File: config.mk
export PLATFORM = ihp-sg13g2
export DESIGN_NAME = lookup_ctrl_fa_l2
export DESIGN_NICKNAME = d
export VERILOG_FILES = /design/src/rtl/lookup_ctrl_fa_l2.sv
export SDC_FILE = /design/constraint.sdc
export NUM_CORES = 1
export LEC_CHECK = 0
export BUFFER_PORTS_ARGS = -buffer_cell sg13g2_buf_2
export CAP_MARGIN = 15
export CORE_ASPECT_RATIO = 1.1
export CORE_MARGIN = 20
export CORE_UTILIZATION = 30
export CTS_BUF_LIST = sg13g2_buf_4 sg13g2_buf_8
export DETAILED_ROUTE_END_ITERATION = 12
export SYNTH_ARGS = -nofsm -noshare
export SYNTH_HDL_FRONTEND = slang
export SYNTH_SLANG_ARGS = --single-unit
File: constraint.sdc
create_clock -name clock_i -period 3.9 [get_ports clock_i]
set_clock_uncertainty 0.2 [all_clocks]
set_input_delay 0.195 -clock clock_i [delete_from_list [all_inputs] [get_ports clock_i]]
set_output_delay 0.195 -clock clock_i [all_outputs]
set_load 0.1 [all_outputs]
File: src/rtl/lookup_ctrl_fa_l2.sv
// Lookup/fill sequencer for the fully associative L2 tag memory; L2_LOOKUP_PLRU_EN selects tree-PLRU, else round-robin.
// Latency: hit result 2 cycles after accept, miss/fill result 3 cycles after accept.
// Backpressure: req_ready_o is high only in IDLE, so one request is outstanding at a time.
`timescale 1ns/1ps
`ifndef BW_WORD_ADDR
`define BW_WORD_ADDR 32
`endif
`ifndef BW_BLOCK
`define BW_BLOCK 6
`endif

module lookup_ctrl_fa_l2 #(
    parameter int CACHE_BLOCK_CAPACITY = 128,
    parameter int BW_CACHE_ADDR        = $clog2(CACHE_BLOCK_CAPACITY),
    parameter int BW_TAG               = `BW_WORD_ADDR - `BW_BLOCK
) (
    input  logic                     clock_i,
    input  logic                     reset_i,
    input  logic                     req_i,
    input  logic [BW_TAG-1:0]        req_tag_i,
    output logic                     req_ready_o,
    output logic                     done_o,
    output logic                     done_hit_o,
    output logic [BW_CACHE_ADDR-1:0] done_add_o,
    output logic                     evict_o,
    output logic [BW_TAG-1:0]        evict_tag_o,
    output logic [BW_TAG-1:0]        tm_tag_o,
    output logic [BW_CACHE_ADDR-1:0] tm_add_o,
    output logic                     tm_wren_o,
    output logic                     tm_rmen_o,
    input  logic                     tm_hit_i,
    input  logic [BW_CACHE_ADDR-1:0] tm_add_i,
    input  logic [BW_TAG-1:0]        tm_tag_i
);

    localparam int NW = BW_CACHE_ADDR + 1;
    localparam logic [NW-1:0] CAP_N = NW'(CACHE_BLOCK_CAPACITY);

    typedef enum logic [1:0] {
        IDLE    = 2'd0,
        LOOKUP  = 2'd1,
        RESOLVE = 2'd2,
        FILL    = 2'd3
    } state_t;

    state_t                   state_q, state_d;
    logic [BW_TAG-1:0]        tm_tag_q, tm_tag_d;
    logic [BW_CACHE_ADDR-1:0] tm_add_q, tm_add_d;
    logic                     tm_wren_q, tm_wren_d;
    logic                     evict_q, evict_d;
    logic [BW_CACHE_ADDR-1:0] done_add_q, done_add_d;
    logic [BW_TAG-1:0]        evict_tag_q, evict_tag_d;
    logic [NW-1:0]            fill_cnt_q, fill_cnt_d;
    logic [BW_CACHE_ADDR-1:0] victim;
    logic                     fill_avail;

    assign fill_avail = (fill_cnt_q < CAP_N);

`ifdef L2_LOOKUP_PLRU_EN
    logic [CACHE_BLOCK_CAPACITY-2:0] plru_q, plru_d;
    logic [NW-1:0]                   walk_node, upd_node;
    logic                            walk_bit, upd_dir, upd_en;
    logic [BW_CACHE_ADDR-1:0]        upd_add;

    // Follow the node bits from the root; leaves sit at heap index CAP-1 .. 2*CAP-2.
    always_comb begin
        walk_node = '0;
        walk_bit  = 1'b0;
        for (int l = 0; l < BW_CACHE_ADDR; l++) begin
            walk_bit = 1'b0;
            for (int n = 0; n < CACHE_BLOCK_CAPACITY - 1; n++) begin
                if (walk_node == NW'(n)) walk_bit = plru_q[n];
            end
            walk_node = {walk_node[BW_CACHE_ADDR-1:0], 1'b1} + NW'(walk_bit);
        end
        victim = BW_CACHE_ADDR'(walk_node - NW'(CACHE_BLOCK_CAPACITY - 1));
    end

    always_comb begin
        upd_en   = ((state_q == RESOLVE) && tm_hit_i) || (state_q == FILL);
        upd_add  = (state_q == FILL) ? tm_add_q : tm_add_i;
        plru_d   = plru_q;
        upd_node = '0;
        upd_dir  = 1'b0;
        if (upd_en) begin
            for (int l = 0; l < BW_CACHE_ADDR; l++) begin
                upd_dir = upd_add[BW_CACHE_ADDR-1-l];
                for (int n = 0; n < CACHE_BLOCK_CAPACITY - 1; n++) begin
                    if (upd_node == NW'(n)) plru_d[n] = ~upd_dir;
                end
                upd_node = {upd_node[BW_CACHE_ADDR-1:0], 1'b1} + NW'(upd_dir);
            end
        end
    end

    always_ff @(posedge clock_i or posedge reset_i) begin
        if (reset_i) plru_q <= '0;
        else         plru_q <= plru_d;
    end
`else
    logic [BW_CACHE_ADDR-1:0] rr_q;

    // Pointer only moves when a valid block is actually replaced.
    always_ff @(posedge clock_i or posedge reset_i) begin
        if (reset_i)                            rr_q <= '0;
        else if ((state_q == FILL) && evict_q) rr_q <= rr_q + BW_CACHE_ADDR'(1);
    end

    assign victim = rr_q;
`endif

    always_comb begin
        state_d     = state_q;
        tm_tag_d    = tm_tag_q;
        tm_add_d    = tm_add_q;
        tm_wren_d   = 1'b0;
        evict_d     = evict_q;
        done_add_d  = done_add_q;
        evict_tag_d = evict_tag_q;
        fill_cnt_d  = fill_cnt_q;
        req_ready_o = 1'b0;
        done_o      = 1'b0;
        done_hit_o  = 1'b0;
        done_add_o  = done_add_q;
        evict_o     = 1'b0;
        evict_tag_o = evict_tag_q;
        case (state_q)
            IDLE: begin
                req_ready_o = 1'b1;
                if (req_i) begin
                    tm_tag_d = req_tag_i;
                    state_d  = LOOKUP;
                end
            end
            LOOKUP: state_d = RESOLVE;
            RESOLVE: begin
                if (tm_hit_i) begin
                    done_o     = 1'b1;
                    done_hit_o = 1'b1;
                    done_add_o = tm_add_i;
                    done_add_d = tm_add_i;
                    state_d    = IDLE;
                end else begin
                    // Victim is fixed here so the FILL cycle drives registered address/write.
                    tm_wren_d = 1'b1;
                    state_d   = FILL;
                    if (fill_avail) begin
                        tm_add_d = fill_cnt_q[BW_CACHE_ADDR-1:0];
                        evict_d  = 1'b0;
                    end else begin
                        tm_add_d = victim;
                        evict_d  = 1'b1;
                    end
                end
            end
            FILL: begin
                done_o     = 1'b1;
                done_add_o = tm_add_q;
                done_add_d = tm_add_q;
                evict_o    = evict_q;
                if (evict_q) begin
                    evict_tag_o = tm_tag_i;
                    evict_tag_d = tm_tag_i;
                end else begin
                    fill_cnt_d = fill_cnt_q + NW'(1);
                end
                state_d = IDLE;
            end
            default: state_d = IDLE;
        endcase
    end

    always_ff @(posedge clock_i or posedge reset_i) begin
        if (reset_i) begin
            state_q     <= IDLE;
            tm_tag_q    <= '0;
            tm_add_q    <= '0;
            tm_wren_q   <= 1'b0;
            evict_q     <= 1'b0;
            done_add_q  <= '0;
            evict_tag_q <= '0;
            fill_cnt_q  <= '0;
        end else begin
            state_q     <= state_d;
            tm_tag_q    <= tm_tag_d;
            tm_add_q    <= tm_add_d;
            tm_wren_q   <= tm_wren_d;
            evict_q     <= evict_d;
            done_add_q  <= done_add_d;
            evict_tag_q <= evict_tag_d;
            fill_cnt_q  <= fill_cnt_d;
        end
    end

    assign tm_tag_o  = tm_tag_q;
    assign tm_add_o  = tm_add_q;
    assign tm_wren_o = tm_wren_q;
    assign tm_rmen_o = 1'b0;

endmodule

==> results of run 1 <==
==> worst max-delay path: stages, from the launching register on <==
cell and delay, ns:
dfrbpq_1 0.26, nand3_1 0.27, inv_2 0.09, buf_1 0.18
buf_1 0.22, buf_1 0.25, mux2_1 0.22, buf_2 0.20
==> area by class of cell <==
cell class	count	area, um^2
Fill cell	1146	11300
Sequential cell	85	4160
Timing Repair Buffer	210	2260
Multi-Input combinational cell	135	1880
Clock buffer	17	401
Clock inverter	11	59.9
Inverter	10	58.1
Tie cell	1	7.26
==> flip-flops by register name (all words and copies together) (netlist names) <==
signal       cells
tm_add_o         7
tm_wren_o        1
fill_cnt_q       8
rr_q             7
evict_q          1
state_q          2
done_add_q       7
evict_tag_q     26
tm_tag_o        26
==> power by group through the flow <==
stage	Clock [uW]	Sequential, uW	Combinational (uW)
final	556	1550	1210
after global routing	609	1570	1260
after CTS	573	1550	1220
after detailed placement	0	1560	1180
after global placement	0	1560	1180
after floorplan	0	2090	412
==> cell families after synthesis <==
group                  synth area share, %
AO/OA/AOI/OAI                         3.17
AND/OR/NAND/NOR                       5.10
other                                0.117
flip-flops                            66.9
buffers and inverters                 2.86
XOR/XNOR                              3.50
multiplexers                          18.4
==> worst max path at each step <==
stage / slack [ns] / cells past startpoint / end / startpoint
final: 1.58 / 7 / evict_tag_o[7] / state_q[0]
after global routing: 1.37 / 7 / evict_tag_o[7] / state_q[0]
after CTS: 1.55 / 7 / evict_tag_o[7] / state_q[0]
after detailed placement: 1.81 / 7 / evict_tag_o[7] / state_q[0]
after global placement: 1.88 / 7 / evict_tag_o[10] / state_q[0]
after floorplan: 1.83 / 1 / done_add_q[0] / reset_i
==> per-stage QoR <==
stage,setup WS (ns),util [%]
3_5_place_dp,1.81,37.1
6_report,1.58,43.7
5_1_grt,1.37,43.7
2_1_floorplan,1.83,-
3_3_place_gp,1.88,37.1
4_1_cts,1.55,43.7
==> routing by layer <==
layer   global-route usage, %  up-vias
Metal5                      0        -
Metal4                      0        0
Metal3                   8.88       21
Metal2                   13.3     1194
Metal1                      -     1358
==> cells in the final DEF (no fill, tap or decap), drive strengths merged <==
cell         count
dfrbpq          85
a22oi            7
dlygate4sd3     54
mux2            63
nand3b           1
nor2b            1
inv             21
buf            173
nor2             3
xor2             6
nand2           16
nand4            3
o21ai           12
nand3            2
nand2b           1
nor3             6
tielo            1
xnor2            9
nor4             4
a21o             1
==> metrics.md, run 1 <==
| Metric | Value |
|---|---|
| Number of DRC violations after detailed-routing iteration 0 | `89` |
| Area share of the largest cell type after synthesis | `about two thirds` |
| Clk network pwr share | `around 17%` |
| Top cells by area in the synthesized netlist | `dfrbpq_1 67%, mux2_1 18%, xnor2_1 2.1%` |
| Metal2 Wirelength | `slightly above 7 mm` |
| Cts bufs inserted | `17` |
| Initial antenna violation count | `0` |
| Internal power contribution | `roughly 2100 uW` |
| Starting density of the core | `a little under a third` |
| Power per cell area | `between 300 and 400 nW/um^2` |
| Hold Worst Slack | `0.0189 ns` |
| Horiz. Die Dim | `177 um` |
| Final worst path period need | `2.32 ns` |
| Metal4 wire length | `roughly 110 um` |
| Global-route wire length before repair | `a little over 20 mm` |
| Die area | `33900 um^2` |
| Count of clock tree sinks | `between 80 and 90` |
| Number of max-fanout violations in the final report | `1` |
| Placeable core region | `between 20000 and 25000 um^2` |
| Worst r2r path cells | `6` |
| Most frequent cells after synthesis | `85 x dfrbpq_1, 63 x mux2_1, 16 x nand2_1` |
| Hold Path Cell Cnt | `3` |
| Area growth from synthesis to final layout | `41.7%` |
| Worst-case register-to-register setup slack | `2.08 ns` |
| Number of placement rows | `39` |
| Relative max-transition margin | `between 80 and 90%` |
| Avg WL per Cell | `between 20 and 30 um` |
| Lkg Pwr | `a little under 0.8 uW` |
| TritonCTS clock tree | `done` |
| I/O pin count | `~140` |
| Number of flip-flops and latches in the synthesized netlist | `85` |
| Metal3 routed wirelength | `between 6 and 7 mm` |
| GRT Util Overall | `between 5 and 6%` |
| Post-detailed-placement cell area | `about 7500 um^2` |
| Resized Gates After CTS | `0` |
| Buffers added on ports | `133` |
| Number of standard cells in the final layout excluding fillers | `around 470` |
| Reg-to-reg endpoint | `evict_tag_q[7]` |
| Status | `finished with violations` |
| Accumulated negative setup slack | `0 ns` |
| Worst setup path category | `flop to output port` |
| Worst Hold Class | `input port to flop` |
| Total power | `approximately 3300 uW` |
| Kind of start point of the critical path | `flop` |
| Final number of max-transition violations | `0` |
| Worst-skew pair later-pin latency | `0.23 ns` |
| Fmax | `around 430 MHz` |
| Most frequently used cell type in the post-synthesis netlist | `dfrbpq_1` |
| Kind of end point of the critical path | `output port` |
| Vias in the first global route | `~2900` |
| Total number of yosys warnings | `1` |
| Arrival time worst endpoint | `1.92 ns` |
| Overflow left after global routing | `0` |
| Well tap count | `0` |
| Number of nets in the layout | `~520` |
| Peak VDD IR | `approximately 15000 uV` |
| Pin count of the biggest net entering global routing | `17` |
| Number of buffers inserted to repair setup after CTS | `0` |
| Placed insts | `~390` |
| Ant diodes | `0` |
| Final HPWL from detailed placement | `~10 mm` |
| Total via count in the routed design | `between 2000 and 3000` |
| WL final | `between 10 and 15 mm` |
| Die outline height | `191 um` |
| Number of unique standard cell types used by synthesis | `23` |
| Required time of the critical path | `about 3.5 ns` |
| Final-report hold violation count | `0` |
| Syn Area/Cell | `25.6 um^2` |
| Failing checks | `max-fanout violations` |
| Max Buffers Root-to-Sink | `2` |
| Logic pwr share | `36.5%` |
| Ratio of cells with drive above 1 in the final layout | `around 32%` |
| NetSw | `roughly 1200 uW` |
| CTS H-Tree Depth | `4` |
| Clock-pin transition on the worst setup and hold timing paths | `around 0.030 ns` |
| RR Startpoint | `state_q[0]` |
| Transition time at the pin with the least slew margin | `~0.42 ns` |
| Cell type with the largest total area after synthesis | `dfrbpq_1` |
| RD Place Congestion | `about 0.57` |
| CTS hold repair buffers | `54` |
| Number of detailed-route iterations in the first pass | `5` |
| Mapped Nets | `about 310` |
| Post-Synthesis Cell Area | `6230 um^2` |
| Sink of the worst hold path | `done_add_q[0]` |
| # Max-Cap Violations | `0` |
| # setup viols final | `0` |
| Antenna violation net count after detailed routing | `0` |
| Highest Signal Layer | `Metal4` |
| Leading register cell type out of synthesis | `dfrbpq_1` |
| Number of instances in the synthesized netlist | `243` |
| Post-Layout Inst Area | `just under 9000 um^2` |
| Clock root buffer | `buf_8` |
| Setup repair after global routing missed its margin | `false` |
| Maximum net fanout on the critical path | `8` |
| Start point of the worst min-delay path | `tm_add_i[0]` |
| Sw Share | `between 30 and 40%` |
| Sequential fraction of design power | `approximately 47%` |
| DRC Markers | `0` |
| Share of the clock period used by the worst path after layout | `between 50% and 60%` |
| Sequential area share after synthesis | `between 60 and 70%` |
| Average via count per standard cell | `roughly 5.5` |
No activity file was read; power rests on OpenSTA's default activity.
==> inputs of run 2 (changes only) <==
==> constraint.sdc (replaced) <==
create_clock -name clock_i -period 1.88 [get_ports clock_i]
set_clock_uncertainty 0.2 [all_clocks]
set_input_delay 0.094 -clock clock_i [delete_from_list [all_inputs] [get_ports clock_i]]
set_output_delay 0.094 -clock clock_i [all_outputs]
set_load 0.1 [all_outputs]
==> run 2 against run 1 <==
Compared with the run above:
- clock-buffer cell count did not move
- clock power rose by 110%
- the run still ends with max-fanout violations unresolved
- power rose by 110%
- sequential share of layout area fell by 0.85 points
- combinational power rose by 110%
- flip-flop and latch count did not move
- wire length rose by 0.45%
- critical path depth fell by 2
- first-iteration DRC count fell by 20%
- hold slack improved by 0.019 ns
- core utilization rose by 0.94 points
==> metrics.md, run 2 (synthesis results as in run 1) <==
| Metric | Value |
|---|---|
| Final-report hold violation count | `0 (unchanged)` |
| Transition time at the pin with the least slew margin | `0.424 ns (+0.00478 ns)` |
| Worst-skew pair later-pin latency | `0.23 ns (about the same)` |
| Setup repair after global routing missed its margin | `false` |
| Reg-to-reg endpoint | `tm_tag_o[7]` |
| Final worst path period need | `approximately 1.7 ns` |
| Destination of the critical timing path | `evict_tag_o[23]` |
| Number of detailed-route iterations in the first pass | `4 (-1)` |
| Worst r2r path cells | `4 (-2)` |
| Global-route wire length before repair | `20.4 mm (+1.2%)` |
| Die outline height | `191 um (unchanged)` |
| Antenna violation net count after detailed routing | `0 (unchanged)` |
| Commonest cells after routing, fill and taps aside | `137 x buf_2, 78 x dfrbpq_1, 63 x mux2_1, 60 x dlygate4sd3_1, 23 x buf_1` |
| Arrival time worst endpoint | `1.40 ns (-0.52 ns)` |
| Power per cell area | `769 nW/um^2 (+100%)` |
| Kind of start point of the critical path | `flop` |
| Well tap count | `0 (unchanged)` |
| GRT Util Overall | `5.45% (+0.021 points)` |
| Placed insts | `392 (+1.3%)` |
| Buffers added on ports | `133 (unchanged)` |
| Number of placement rows | `39 (unchanged)` |
| RR Startpoint | `state_q[0]` |
| Worst-case register-to-register setup slack | `0.53 ns (-1.55 ns)` |
| TritonCTS clock tree | `done` |
| I/O pin count | `135 (unchanged)` |
| Share of the clock period used by the worst path after layout | `about nine tenths` |
| CP bufs+invs | `3 (-2)` |
| Slowest cell delay on critical path | `0.26 ns (about the same)` |
| Cell with the largest stage delay on the worst path | `dfrbpq_1` |
| Avg WL per Cell | `28.2 um (-2.7%)` |
| Overflow left after global routing | `0 (unchanged)` |
| Accumulated negative setup slack | `0 ns (unchanged)` |
| Failing checks | `max-fanout violations` |
| Start point of the worst min-delay path | `req_i` |
| Cts bufs inserted | `17 (unchanged)` |
| Ant diodes | `0 (unchanged)` |
| Worst setup path category | `flop to output port` |
| Maximum net fanout on the critical path | `8 (unchanged)` |
| Total via count in the routed design | `2570 (-0.12%)` |
| Die area | `33900 um^2 (unchanged)` |
| Status | `finished with violations` |
| Worst Hold Class | `input port to flop` |
| Most common cell after layout, fill and taps aside | `buf_2` |
| Kind of end point of the critical path | `output port` |
| Area growth from synthesis to final layout | `44.7%` |
| Number of buffers inserted to repair setup after CTS | `0 (unchanged)` |
| Cells along the critical path | `nand3_1 -> inv_2 -> buf_1 -> mux2_1 -> buf_2` |
| Peak VDD IR | `10800 uV (-26%)` |
| Crit path depth | `5 (-2)` |
| RD Place Congestion | `0.571 (+0.39%)` |
| # setup viols final | `0 (unchanged)` |
| Required time of the critical path | `1.59 ns (-1.91 ns)` |
| Average via count per standard cell | `5.31 (-3.2%)` |
| Launching element of the worst setup path | `state_q[0]` |
| Number of standard cells in the final layout excluding fillers | `484 (+3.2%)` |
| Relative max-transition margin | `83.1% (-0.19 points)` |
| Clock root buffer | `buf_8` |
| Placeable core region | `20200 um^2 (unchanged)` |
| WL final | `13.6 mm (+0.45%)` |
| Max Buffers Root-to-Sink | `2 (unchanged)` |
| Final HPWL from detailed placement | `10.0 mm (-0.43%)` |
| DRC Markers | `0 (unchanged)` |
| # Max-Cap Violations | `0 (unchanged)` |
| Number of nets in the layout | `534 (+2.1%)` |
| CTS H-Tree Depth | `4 (unchanged)` |
| Horiz. Die Dim | `177 um (unchanged)` |
| Fmax | `about 590 MHz` |
| Clock-pin transition on the worst setup and hold timing paths | `0.03 ns (about the same)` |
| Number of DRC violations after detailed-routing iteration 0 | `71 (-20%)` |
| Crit path max-delay family | `buffers and inverters` |
| Vias in the first global route | `2885 (+0.35%)` |
| Pin count of the biggest net entering global routing | `17 (unchanged)` |
| Initial antenna violation count | `0 (unchanged)` |
| Count of clock tree sinks | `85 (unchanged)` |
| Number of max-fanout violations in the final report | `1 (unchanged)` |
| Starting density of the core | `30.9% (unchanged)` |
| FILL cells | `1119 (-2.4%)` |
| Lkg Pwr | `0.780 uW (-0.55%)` |
| Final number of max-transition violations | `0 (unchanged)` |
| Ratio of cells with drive above 1 in the final layout | `34.3% (+1.9 points)` |
-- run 2: how the worst min path moves through the flow --
stage,end,slack (ns),cells after the start
global route,state_q[0],0.03,3
detailed placement,fill_cnt_q[0],0.08,1
global placement,fill_cnt_q[0],0.07,1
finish,state_q[0],0.04,3
CTS,state_q[0],0.0004,3
floorplan,tm_tag_o[19],0.03,1
-- run 2: layout make-up --
| class | count | area, um^2 | share of cell area, % |
|---|---|---|---|
| clock inverter | 15 | 81.6 | 0.906 |
| inverter | 10 | 59.9 | 0.665 |
| multi-input combinational | 135 | 1880 | 20.9 |
| clock buffer | 17 | 401 | 4.45 |
| timing repair buffer | 221 | 2400 | 26.7 |
| tie | 1 | 7.26 | 0.0805 |
| sequential | 85 | 4180 | 46.4 |
-- run 2: per-stage QoR --
stage | hold slack [ns] | cell area, um^2 | utilization (%) | worst slack (ns) | total power (uW)
2_1_floorplan | 0.0252 | 6240 | - | 0.00706 | 5190
3_3_place_gp | 0.0745 | 7550 | 37.4 | 0.374 | 5690
3_5_place_dp | 0.0753 | 7550 | 37.4 | 0.285 | 5720
5_1_grt | 0.0269 | 9010 | 44.7 | 0.0414 | 7170
6_report | 0.0378 | 9010 | 44.7 | 0.183 | 6930
4_1_cts | 0.000442 | 9010 | 44.7 | 0.0337 | 6980
-- run 2: report_power, final --
part	internal [uW]	total, uW	switching (uW)
clock	682	1170	483
combinational	645	2540	1890
sequential	3070	3220	158
total	4390	6930	2530
-- run 2: routing by layer --
| metal | vias to the layer above | global-route usage, % | routed length, um |
|---|---|---|---|
| Metal1 | 1385 | - | - |
| Metal2 | 1157 | 13.0 | 6990 |
| Metal3 | 28 | 9.20 | 6520 |
| Metal4 | 0 | 0 | 130 |
| Metal5 | - | 0 | 0 |
-- run 2: what timing repair did --
item                       4_1_cts  5_1_grt
resized for setup                0        1
setup endpoints to repair        0        8
hold endpoints to repair        62        0
hold buffers                    60        0
-- run 2: worst register-to-register path: cells and delay by family (launching register included) --
family / cells / stage delay, ns
multiplexers: 1 / 0.16
flip-flops: 1 / 0.23
buffers and inverters: 1 / 0.23
AND/OR/NAND/NOR: 2 / 0.41
==> inputs of run 3 (changes only) <==
--- a/config.mk
+++ b/config.mk
@@ -5,13 +5,14 @@
 export SDC_FILE = /design/constraint.sdc
 export NUM_CORES = 1
 export LEC_CHECK = 0
+export ABC_AREA = 1
 export BUFFER_PORTS_ARGS = -buffer_cell sg13g2_buf_2
 export CAP_MARGIN = 15
 export CORE_ASPECT_RATIO = 1.1
-export CORE_MARGIN = 20
 export CORE_UTILIZATION = 30
 export CTS_BUF_LIST = sg13g2_buf_4 sg13g2_buf_8
 export DETAILED_ROUTE_END_ITERATION = 12
+export PLACE_DENSITY = 0.59
 export SYNTH_ARGS = -nofsm -noshare
 export SYNTH_HDL_FRONTEND = slang
 export SYNTH_SLANG_ARGS = --single-unit
==> run 3 against run 2 <==
Compared with the run above:
- the flow still finishes with violations (max-fanout violations)
- setup slack got worse by 0.012 ns
- wire length decreased by 2.2%
- clock-buffer cell count unchanged
- power increased by 22%
- hold slack got worse by 0.029 ns
- clock power about the same
- final area increased by 0.52%
- global-route usage increased by 0.22 points
- critical path depth unchanged
- core utilization decreased by 0.23 points
- first-iteration DRC count increased by 82%
- critical path type unchanged
- largest power group is now combinational logic
==> metrics.md, run 3 <==
| Metric | Value |
|---|---|
| DRC Markers | `0 (unchanged)` |
| RD Place Congestion | `0.526 (-7.9%)` |
| GRT Util Overall | `5.67% (+0.22 points)` |
| Total power | `8480 uW (+22%)` |
| Clock-pin transition on the worst setup and hold timing paths | `0.03 ns (about the same)` |
| Cts bufs inserted | `17 (unchanged)` |
| Final number of max-transition violations | `0 (unchanged)` |
| Number of detailed-route iterations in the first pass | `4 (unchanged)` |
| Grt Metal3 use | `8.04% (-1.2 points)` |
| Pre-CTS WS | `0.385 ns (+0.101 ns)` |
| Commonest cells after routing, fill and taps aside | `137 x buf_2, 85 x dfrbpq_1, 61 x dlygate4sd3_1, 57 x mux2_1, 34 x inv_1` |
| Die outline height | `187 um (-1.9%)` |
| Worst setup path category | `flop to output port` |
| Final-report hold violation count | `0 (unchanged)` |
| Global-route wire length before repair | `20.7 mm (+1.2%)` |
| Number of placement rows | `39 (unchanged)` |
| Area growth from synthesis to final layout | `43.0%` |
| Reg-to-reg endpoint | `tm_tag_o[1]` |
| Required time of the critical path | `1.59 ns (about the same)` |
| Metal2 track demand over resource | `15.5% (+2.5 points)` |
| Failing checks | `max-fanout violations` |
| Logic pwr share | `43.7% (+7.1 points)` |
| Worst r2r path cells | `4 (unchanged)` |
| Sw Share | `41.6% (+5.0 points)` |
| # Max-Cap Violations | `0 (unchanged)` |
| NetSw | `3520 uW (+39%)` |
| Fmax | `585 MHz (-0.69%)` |
| Setup repair after global routing missed its margin | `false` |
| Internal power contribution | `4950 uW (+13%)` |
| Transition time at the pin with the least slew margin | `0.293 ns (-0.131 ns)` |
| Number of max-fanout violations in the final report | `1 (unchanged)` |
| Ratio of cells with drive above 1 in the final layout | `33.1% (-1.2 points)` |
| Sink of the worst hold path | `state_q[0]` |
| Share of the clock period used by the worst path after layout | `90.9% (+0.63 points)` |
| Total number of yosys warnings | `1 (unchanged)` |
| Max Buffers Root-to-Sink | `2 (unchanged)` |
| Hold Worst Slack | `0.00912 ns (-0.0286 ns)` |
| Vias in the first global route | `2876 (-0.31%)` |
| Worst-skew pair later-pin latency | `0.22 ns (about the same)` |
| Fraction of Metal4 tracks used by global routing | `0% (unchanged)` |
| Final worst path period need | `1.71 ns (+0.0118 ns)` |
| Arrival time worst endpoint | `1.41 ns (about the same)` |
| Global routing's busiest layer | `Metal2` |
| TritonCTS clock tree | `done` |
| Syn Area/Cell | `23.8 um^2 (-7.1%)` |
| Number of unique standard cell types used by synthesis | `24 (+4.3%)` |
| Antenna violation net count after detailed routing | `0 (unchanged)` |
| FILL cells | `1192 (+6.5%)` |
| Sequential fraction of design power | `42.9% (-3.6 points)` |
| CTS H-Tree Depth | `4 (unchanged)` |
| Post-Synthesis Cell Area | `6330 um^2 (+1.7%)` |
| Number of flip-flops and latches in the synthesized netlist | `85 (unchanged)` |
| Number of DRC violations after detailed-routing iteration 0 | `129 (+82%)` |
| Status | `finished with violations` |
| Kind of end point of the critical path | `output port` |
| Ant diodes | `0 (unchanged)` |
| Well tap count | `0 (unchanged)` |
| # setup viols final | `0 (unchanged)` |
| Number of nets in the layout | `558 (+4.5%)` |
| RR Startpoint | `state_q[0]` |
| I/O pin count | `135 (unchanged)` |
| Relative max-transition margin | `88.3% (+5.2 points)` |
| Final HPWL from detailed placement | `9.97 mm (-0.31%)` |
| Initial antenna violation count | `0 (unchanged)` |
| Horiz. Die Dim | `174 um (-2.2%)` |
| Clk network pwr share | `13.5% (-3.3 points)` |
| Total via count in the routed design | `2622 (+2.0%)` |
| Top cells by area in the synthesized netlist | `dfrbpq_1 66%, mux2_1 16%, nand2_1 2.4%` |
| Clock root buffer | `buf_8` |
| Hold Path Cell Cnt | `3 (unchanged)` |
| Sequential area share after synthesis | `65.8% (-1.1 points)` |
| Start point of the worst min-delay path | `req_i` |
| Leading register cell type out of synthesis | `dfrbpq_1` |
| Buffers added on ports | `133 (unchanged)` |
| Worst Hold Class | `input port to flop` |
| Number of standard cells in the final layout excluding fillers | `504 (+4.1%)` |
| Power per cell area | `936 nW/um^2 (+22%)` |
| Average via count per standard cell | `5.20 (-2.0%)` |
| Resized Gates After CTS | `0 (unchanged)` |
| WL final | `13.4 mm (-2.2%)` |
| Avg WL per Cell | `26.5 um (-6.0%)` |
| Most frequently used cell type in the post-synthesis netlist | `dfrbpq_1` |
| Number of instances in the synthesized netlist | `266 (+9.5%)` |
| Placeable core region | `20400 um^2 (+1.1%)` |
| Peak VDD IR | `4770 uV (-56%)` |
| Area share of the largest cell type after synthesis | `65.8% (-1.1 points)` |
| Mapped Nets | `329 (+7.5%)` |
| Placed insts | `415 (+5.9%)` |
| Kind of start point of the critical path | `flop` |
| Accumulated negative setup slack | `0 ns (unchanged)` |
| Most frequent cells after synthesis | `85 x dfrbpq_1, 57 x mux2_1, 26 x inv_1` |
| Overflow left after global routing | `0 (unchanged)` |
| Pin count of the biggest net entering global routing | `17 (unchanged)` |
| Count of clock tree sinks | `85 (unchanged)` |
| Worst-case register-to-register setup slack | `0.48 ns (-0.05 ns)` |
| Maximum net fanout on the critical path | `7 (-1)` |
| Lkg Pwr | `0.779 uW (about the same)` |
| Cell type with the largest total area after synthesis | `dfrbpq_1` |
| Die area | `32500 um^2 (-4.1%)` |
| Final Worst Setup Slack | `0.172 ns (-0.0118 ns)` |
| Most common cell after layout, fill and taps aside | `buf_2` |
| Starting density of the core | `31.1% (+0.20 points)` |
==> run 3: changes by cell type in the layout (fill, tap and decap cells not counted), moves of 5 or more <==
cell and delta:
a21oi_1 +5, dfrbpq_1 +7, dfrbpq_2 -7, inv_1 +12, mux2_1 -6, nand2_1 +5, nor2b_1 +5, xor2_1 -6
==> run 3: through the flow <==
stage | utilization, % | instance area, um^2
floorplan | - | 6340
global placement | 37.3 | 7600
detailed placement | 37.3 | 7600
CTS | 44.4 | 9060
global route | 44.4 | 9060
finish | 44.4 | 9060
==> run 3: layout make-up <==
| class | instances | area, um^2 | share of cell area (%) |
|---|---|---|---|
| Tie cell | 1 | 7.26 | 0.0801 |
| Clock inverter | 11 | 59.9 | 0.661 |
| Timing Repair Buffer | 219 | 2390 | 26.4 |
| Multi-Input combinational cell | 144 | 1880 | 20.8 |
| Sequential cell | 85 | 4160 | 46.0 |
| Inverter | 27 | 154 | 1.70 |
| Clock buffer | 17 | 401 | 4.43 |
==> run 3: power groups by stage <==
stage | Sequential (uW) | Combinational (uW) | Clock (uW)
CTS | 3640 | 3730 | 1170
detailed placement | 3660 | 3640 | 0
floorplan | 4780 | 1790 | 0
global route | 3690 | 3850 | 1230
global placement | 3650 | 3630 | 0
finish | 3630 | 3700 | 1140
==> run 3: what timing repair did <==
action                     CTS  global route
hold endpoints to repair    68             0
setup endpoints to repair    0             0
setup buffers                0             0
hold buffers                61             0
==> run 3: worst max-delay path: stages, from the launching register on <==
cell and delay (ns):
dfrbpq_1 0.24, nand2_2 0.13, nor2_2 0.16, buf_1 0.23, mux2_1 0.22, buf_2 0.20
==> run 3: worst max path at each step <==
stage | from | slack, ns | endpoint
2_1_floorplan | state_q[0] | -0.12 | done_add_q[0]
3_3_place_gp | state_q[0] | 0.42 | evict_tag_o[16]
3_5_place_dp | state_q[0] | 0.39 | evict_tag_o[8]
4_1_cts | state_q[0] | 0.13 | evict_tag_o[8]
5_1_grt | state_q[0] | 0.02 | evict_tag_o[8]
6_report | state_q[0] | 0.17 | evict_tag_o[8]
==> run 3: logic make-up (layout without fill, tap and decap cells) <==
family	after synthesis	in the layout	share of synthesized area (%)
flops	85	85	65.8
mux	57	57	16.3
simple gates	50	50	7.08
buf+inv	36	274	4.53
compound gates	29	29	4.35
xor+xnor	8	8	1.83
other cells	1	1	0.115
==> run 3: routing by layer <==
| layer | up-vias | wire (um) |
|---|---|---|
| Metal4 | 0 | 136 |
| Metal5 | - | 0 |
| Metal2 | 1171 | 7850 |
| Metal3 | 20 | 5360 |
| Metal1 | 1431 | - |
